===== config.mk =====
export PLATFORM = ihp-sg13g2
export DESIGN_NAME = mips_perf_monitor
export DESIGN_NICKNAME = d
export VERILOG_FILES = /design/src/rtl/mips_perf_monitor.sv
export SDC_FILE = /design/constraint.sdc
export NUM_CORES = 1
export LEC_CHECK = 0
export ABC_AREA = 1
export ABC_CLOCK_PERIOD_IN_PS = 2300
export BUFFER_PORTS_ARGS = -buffer_cell sg13g2_buf_1
export CAP_MARGIN = 40
export CORE_ASPECT_RATIO = 0.9
export CORE_MARGIN = 24
export CORE_UTILIZATION = 38
export DETAILED_ROUTE_END_ITERATION = 10
export GPL_TIMING_DRIVEN = 0
export PLACE_DENSITY = 0.65
export SLEW_MARGIN = 10
export SYNTH_ARGS = -nofsm -noshare
export SYNTH_HDL_FRONTEND = slang
export SYNTH_SLANG_ARGS = --single-unit
export TNS_END_PERCENT = 100

===== constraint.sdc =====
create_clock -name clk -period 2.3 [get_ports clk]
set_input_delay 0 -clock clk [delete_from_list [all_inputs] [get_ports clk]]
set_output_delay 0 -clock clk [all_outputs]
set_load 0.02 [all_outputs]

===== src/rtl/mips_perf_monitor.sv =====
// mips_perf_monitor: live performance counters for the mips_16b pipeline
// (cycles, retired instructions, load-use stalls, branch stalls), frozen on
// program halt, with an atomic snapshot streamed as four words over valid/ready.
module mips_perf_monitor #(
  parameter int unsigned CNT_W = 32
) (
  input  logic             clk,
  input  logic             reset,
  input  logic             clk_en,
  input  logic             retire,
  input  logic             load_stall,
  input  logic             branch_stall,
  input  logic             halt,
  input  logic             snap_req,
  input  logic             rd_ready,
  output logic [CNT_W-1:0] cycle_count,
  output logic [CNT_W-1:0] instr_count,
  output logic [CNT_W-1:0] load_stall_count,
  output logic [CNT_W-1:0] branch_stall_count,
  output logic             halted,
  output logic             snap_busy,
  output logic             rd_valid,
  output logic [CNT_W-1:0] rd_data,
  output logic [1:0]       rd_idx
);

  typedef enum logic {IDLE, STREAM} state_e;

  state_e                 state_q, state_d;
  logic [3:0][CNT_W-1:0]  cnt_q, cnt_d;
  logic [3:0][CNT_W-1:0]  snap_q, snap_d;
  logic [1:0]             rd_idx_q, rd_idx_d;
  logic                   halted_q, halted_d;
  logic                   auto_pend_q, auto_pend_d;

  logic                   count_en;
  logic [3:0]             events;
  logic                   start;

  // Counter increments: index 0 counts every enabled cycle, 1..3 count events
  always_comb begin
    count_en = clk_en & ~halted_q;
    events   = {branch_stall, load_stall, retire, 1'b1};
    for (int unsigned i = 0; i < 4; i++) begin
      cnt_d[i] = cnt_q[i] + CNT_W'(count_en & events[i]);
    end
  end

  // Sticky halt plus the auto-snapshot request it raises; a pending request
  // survives an in-progress dump and is consumed when a new dump starts
  always_comb begin
    halted_d    = halted_q | (clk_en & halt);
    start       = (state_q == IDLE) & (snap_req | auto_pend_q);
    auto_pend_d = (halted_d & ~halted_q) | (auto_pend_q & ~start);
  end

  // Readout FSM: capture snapshot on start, step through four words on handshakes
  always_comb begin
    state_d  = state_q;
    snap_d   = snap_q;
    rd_idx_d = rd_idx_q;
    case (state_q)
      IDLE: begin
        if (start) begin
          state_d  = STREAM;
          snap_d   = cnt_q;
          rd_idx_d = '0;
        end
      end
      STREAM: begin
        if (rd_ready) begin
          if (rd_idx_q == 2'd3) begin
            state_d  = IDLE;
            rd_idx_d = '0;
          end else begin
            rd_idx_d = rd_idx_q + 2'd1;
          end
        end
      end
      default: state_d = IDLE;
    endcase
  end

  // State registers with synchronous reset
  always_ff @(posedge clk) begin
    if (reset) begin
      state_q     <= IDLE;
      cnt_q       <= '0;
      snap_q      <= '0;
      rd_idx_q    <= '0;
      halted_q    <= 1'b0;
      auto_pend_q <= 1'b0;
    end else begin
      state_q     <= state_d;
      cnt_q       <= cnt_d;
      snap_q      <= snap_d;
      rd_idx_q    <= rd_idx_d;
      halted_q    <= halted_d;
      auto_pend_q <= auto_pend_d;
    end
  end

  // Output mapping
  always_comb begin
    cycle_count        = cnt_q[0];
    instr_count        = cnt_q[1];
    load_stall_count   = cnt_q[2];
    branch_stall_count = cnt_q[3];
    halted             = halted_q;
    snap_busy          = (state_q == STREAM);
    rd_valid           = (state_q == STREAM);
    rd_idx             = rd_idx_q;
    rd_data            = snap_q[rd_idx_q];
  end

endmodule


==> key figures <==
Setup path
  – Worst Setup SP: halted
  – Startpoint Class: register
  – Setup Crit Path Kind: reg -> reg
  – R2r startpoint: halted
  – CP Data Required Time: 2.48 ns
  – WP buf/inv: 7
  – CP Max Fanout: 3
  – CP Cell Sequence: buf_8 > inv_8 > nand3_1 > nor3_2 > nand4_1 > buf_1 > nor3_2 > buf_1 > nand4_1 > buf_2 > nor3_2 > buf_2 > nand4_1 > nor3_2 > nand4_1 > nor3_2 > nand3_1 > buf_2 > nor3_2 > nand2_2 > nand2b_1 > nor2b_1
  – CP top delay family: simple AND/OR/NAND/NOR gates
  – Critical Path End Type: register
  – Worst Path Arrival: 2.83 ns
  – Peak per-stage delay on the critical path: 0.19 ns
  – Crit path top cell by count: nor3_2
  – CP max-delay cell: dfrbpq_2

CTS
  – Root buffer cell: buf_8
  – H-tree Lvls: 3
  – CTS tree: built
  – Clock sink count: 261
  – Clk pin slew, worst setup/hold paths: 0.03 ns
  – Skew-Pair Late Insertion Delay: 0.31 ns
  – Clock Tree Buf Depth: 3
  – CTS Buf Count: 42

Drt
  – Iter 0 DRT Violations: 842
  – Vias per cell: 5.426
  – WL/cell: 28.16 um
  – Routed via count: 11,410
  – Detailed Route WL: 59,230 um
  – ANT nets after route: 0
  – Remaining DRCs: 0
  – DR pass1 iterations: 5

Synth
  – Syn. warnings: 1
  – Post-synthesis compound-gate area fraction: 0.1587
  – Mux contribution to synthesized area: 0
  – Sequential area share after synthesis: 0.5894
  – Avg Inst Size Synth: 15.98 um2
  – Unique cell type count in the Yosys netlist: 24
  – Post-synthesis simple-gate area fraction: 0.1719
  – Synth Instances: 1,358
  – Largest family of logic cells by synthesized area: simple AND/OR/NAND/NOR gates
  – #FFs+latches synth: 261
  – XOR/XNOR share of the synthesized area: 0
  – Mapped Area: 0.02169 mm2
  – Most used DFF post-synth: dfrbpq_1

Placed design
  – HPWL after detailed placement: 45,120 um
  – GP Congestion: 0.5298
  – Buffers on Ports: 172
  – Dpl cell area: 0.02536 mm2
  – Placed Cells: 1,861

Die
  – # IOs: 174
  – N_taps: 0
  – Placeable core region: 0.05609 mm2
  – Num rows: 59
  – Die height: 274.7 um
  – Initial Util: 0.3868
  – Die area: 0.08237 mm2
  – DIE WIDTH: 299.9 um

Final layout
  – Commonest non-fill, non-tap cell in the layout: buf_1
  – FILL cells: 3,201
  – Commonest cells after routing, fill and taps aside: 466 x buf_1, 261 x tiehi, 259 x dfrbpq_1
  – Layout Cells excl Fill: 2,103
  – Final instance area: 0.02945 mm2
  – Area grow syn2layout: 35.74%
  – Share of layout cells above drive strength 1: 0.1003
  – Final net count: 2,106
  – Ant diodes: 0

Outcome
  – Status: finished with violations
  – Failing checks: setup timing

Power
  – Peak VDD IR: 18.50 mV
  – Pwr Density: 386.4 mW/mm2
  – Lkg Pwr: 1816 nW

Worst hold path
  – Hold Crit Class: in -> reg
  – Hold Startpoint: branch_stall

Global routing
  – Largest net degree at the start of global routing: 9
  – Vias in the first global route: 11,520
  – Initial antenna violation count: 0
  – All-layer global routing usage: 0.09438
  – Grt ovf: 0
  – First-pass GRT wire length: 87,410 um

STA
  – Final Max Slew Viols: 0
  – RSZ-0062 raised after global routing: true
  – Clock skew: 0.01055 ns
  – Final worst slack: -0.3531 ns
  – Pins over their fanout limit: 0
  – Period utilization: 1.154
  – Final min period: 2.653 ns
  – Final hold viol count: 0
  – Final setup fails: 42
  – Slew @ Worst Pin: 0.3387 ns
  – Slew headroom: 0.8649
  – Max frequency: 0.3769 GHz

Run
  – Max Cap Viol: 0
==> repair_timing <==
item / CTS / global route
gates cloned: 0 / 0
setup endpoints to repair: 41 / 81
hold buffers: 8 / 0
resized for setup: 61 / 74
setup buffers: 303 / 62
hold endpoints to repair: 8 / 0
pin swaps: 63 / 67
==> synthesized netlist by cell type (2+ instances only) <==
cell type / instances / area share
dfrbpq_1: 261 / 0.59
inv_1: 213 / 0.053
a21oi_1: 171 / 0.072
o21ai_1: 166 / 0.069
nor2_1: 144 / 0.048
nor3_1: 118 / 0.049
nand2_1: 92 / 0.031
buf_1: 76 / 0.025
a22oi_1: 33 / 0.017
nor3_2: 22 / 0.017
nand3_1: 15 / 0.0063
nand4_1: 13 / 0.0065
nor2b_1: 10 / 0.0042
nor2_2: 5 / 0.0025
and2_1: 4 / 0.0017
nand2_2: 4 / 0.0020
nand2b_1: 2 / 0.00084
nand2b_2: 2 / 0.0013
nor2b_2: 2 / 0.0012
==> worst reg2reg max path: cells and delay by family, from the launching register on <==
family / cells / stage delay, ns
flip-flops: 1 / 0.19
buffers and inverters: 7 / 0.64
AND/OR/NAND/NOR: 15 / 1.70
==> kinds of logic after synthesis <==
group	after synthesis
other	1
and+or+nand+nor	434
AOI/OAI and AO/OA	372
DFF	261
buffers and inverters	290
==> where the power goes <==
part / switching (mW) / total [mW] / internal [mW]
Sequential: 0.0756 / 6.44 / 6.37
Combinational: 0.495 / 0.680 / 0.185
Clock: 1.42 / 4.25 / 2.83
==> sequential cells by signal, summed over array words and instances, names as in the netlist <==
register,flops
rd_valid,1
cycle_count,32
halted,1
snap_q,128
branch_stall_count,32
auto_pend_q,1
load_stall_count,32
rd_idx,2
instr_count,32
==> per-layer routing <==
layer | vias up | track usage | routed length, um | share of wire
Metal4 | 0 | 0.009931 | 3759 | 0.063
Metal5 | - | 0 | 0 | 0
Metal3 | 326 | 0.1492 | 26590 | 0.45
Metal2 | 5167 | 0.2266 | 28880 | 0.49
Metal1 | 5918 | - | - | -
==> stage by stage <==
| step | worst slack, ns | power, mW | util | hold WS (ns) | setup TNS (ns) |
|---|---|---|---|---|---|
| floorplan | -0.1437 | 6.836 | - | 0.1058 | -0.8653 |
| global placement | -0.7142 | 7.079 | 0.4429 | 0.1932 | -13.25 |
| detailed placement | -0.8119 | 7.132 | 0.4521 | 0.2051 | -15.52 |
| CTS | -0.2981 | 11.37 | 0.5281 | 0.01876 | -11.22 |
| global route | -0.5947 | 11.65 | 0.5250 | 0.03899 | -18.28 |
| finish | -0.3531 | 11.38 | 0.5250 | 0.07075 | -8.067 |
==> path summary, 6_finish.rpt <==
path	to	slack (ns)	cells past startpoint
setup / recovery	load_stall_count[31]	-0.35	22
hold reg to reg	snap_q[85]	0.29	2
hold / removal	branch_stall_count[1]	0.07	6
setup reg to reg	load_stall_count[31]	-0.35	22
==> final cells by class <==
type                    instances  area (um2)  area share
plain buffers                  76       551.6     0.01873
tie cells                     261        1894     0.06433
clock buffers                  50        2050     0.06962
repair buffers                435        3442      0.1169
flip-flops and latches        261       12790      0.4343
inverters                     214        1207     0.04097
multi-input cells             806        7513      0.2551
Note: power is estimated with default switching activity, not from simulation.
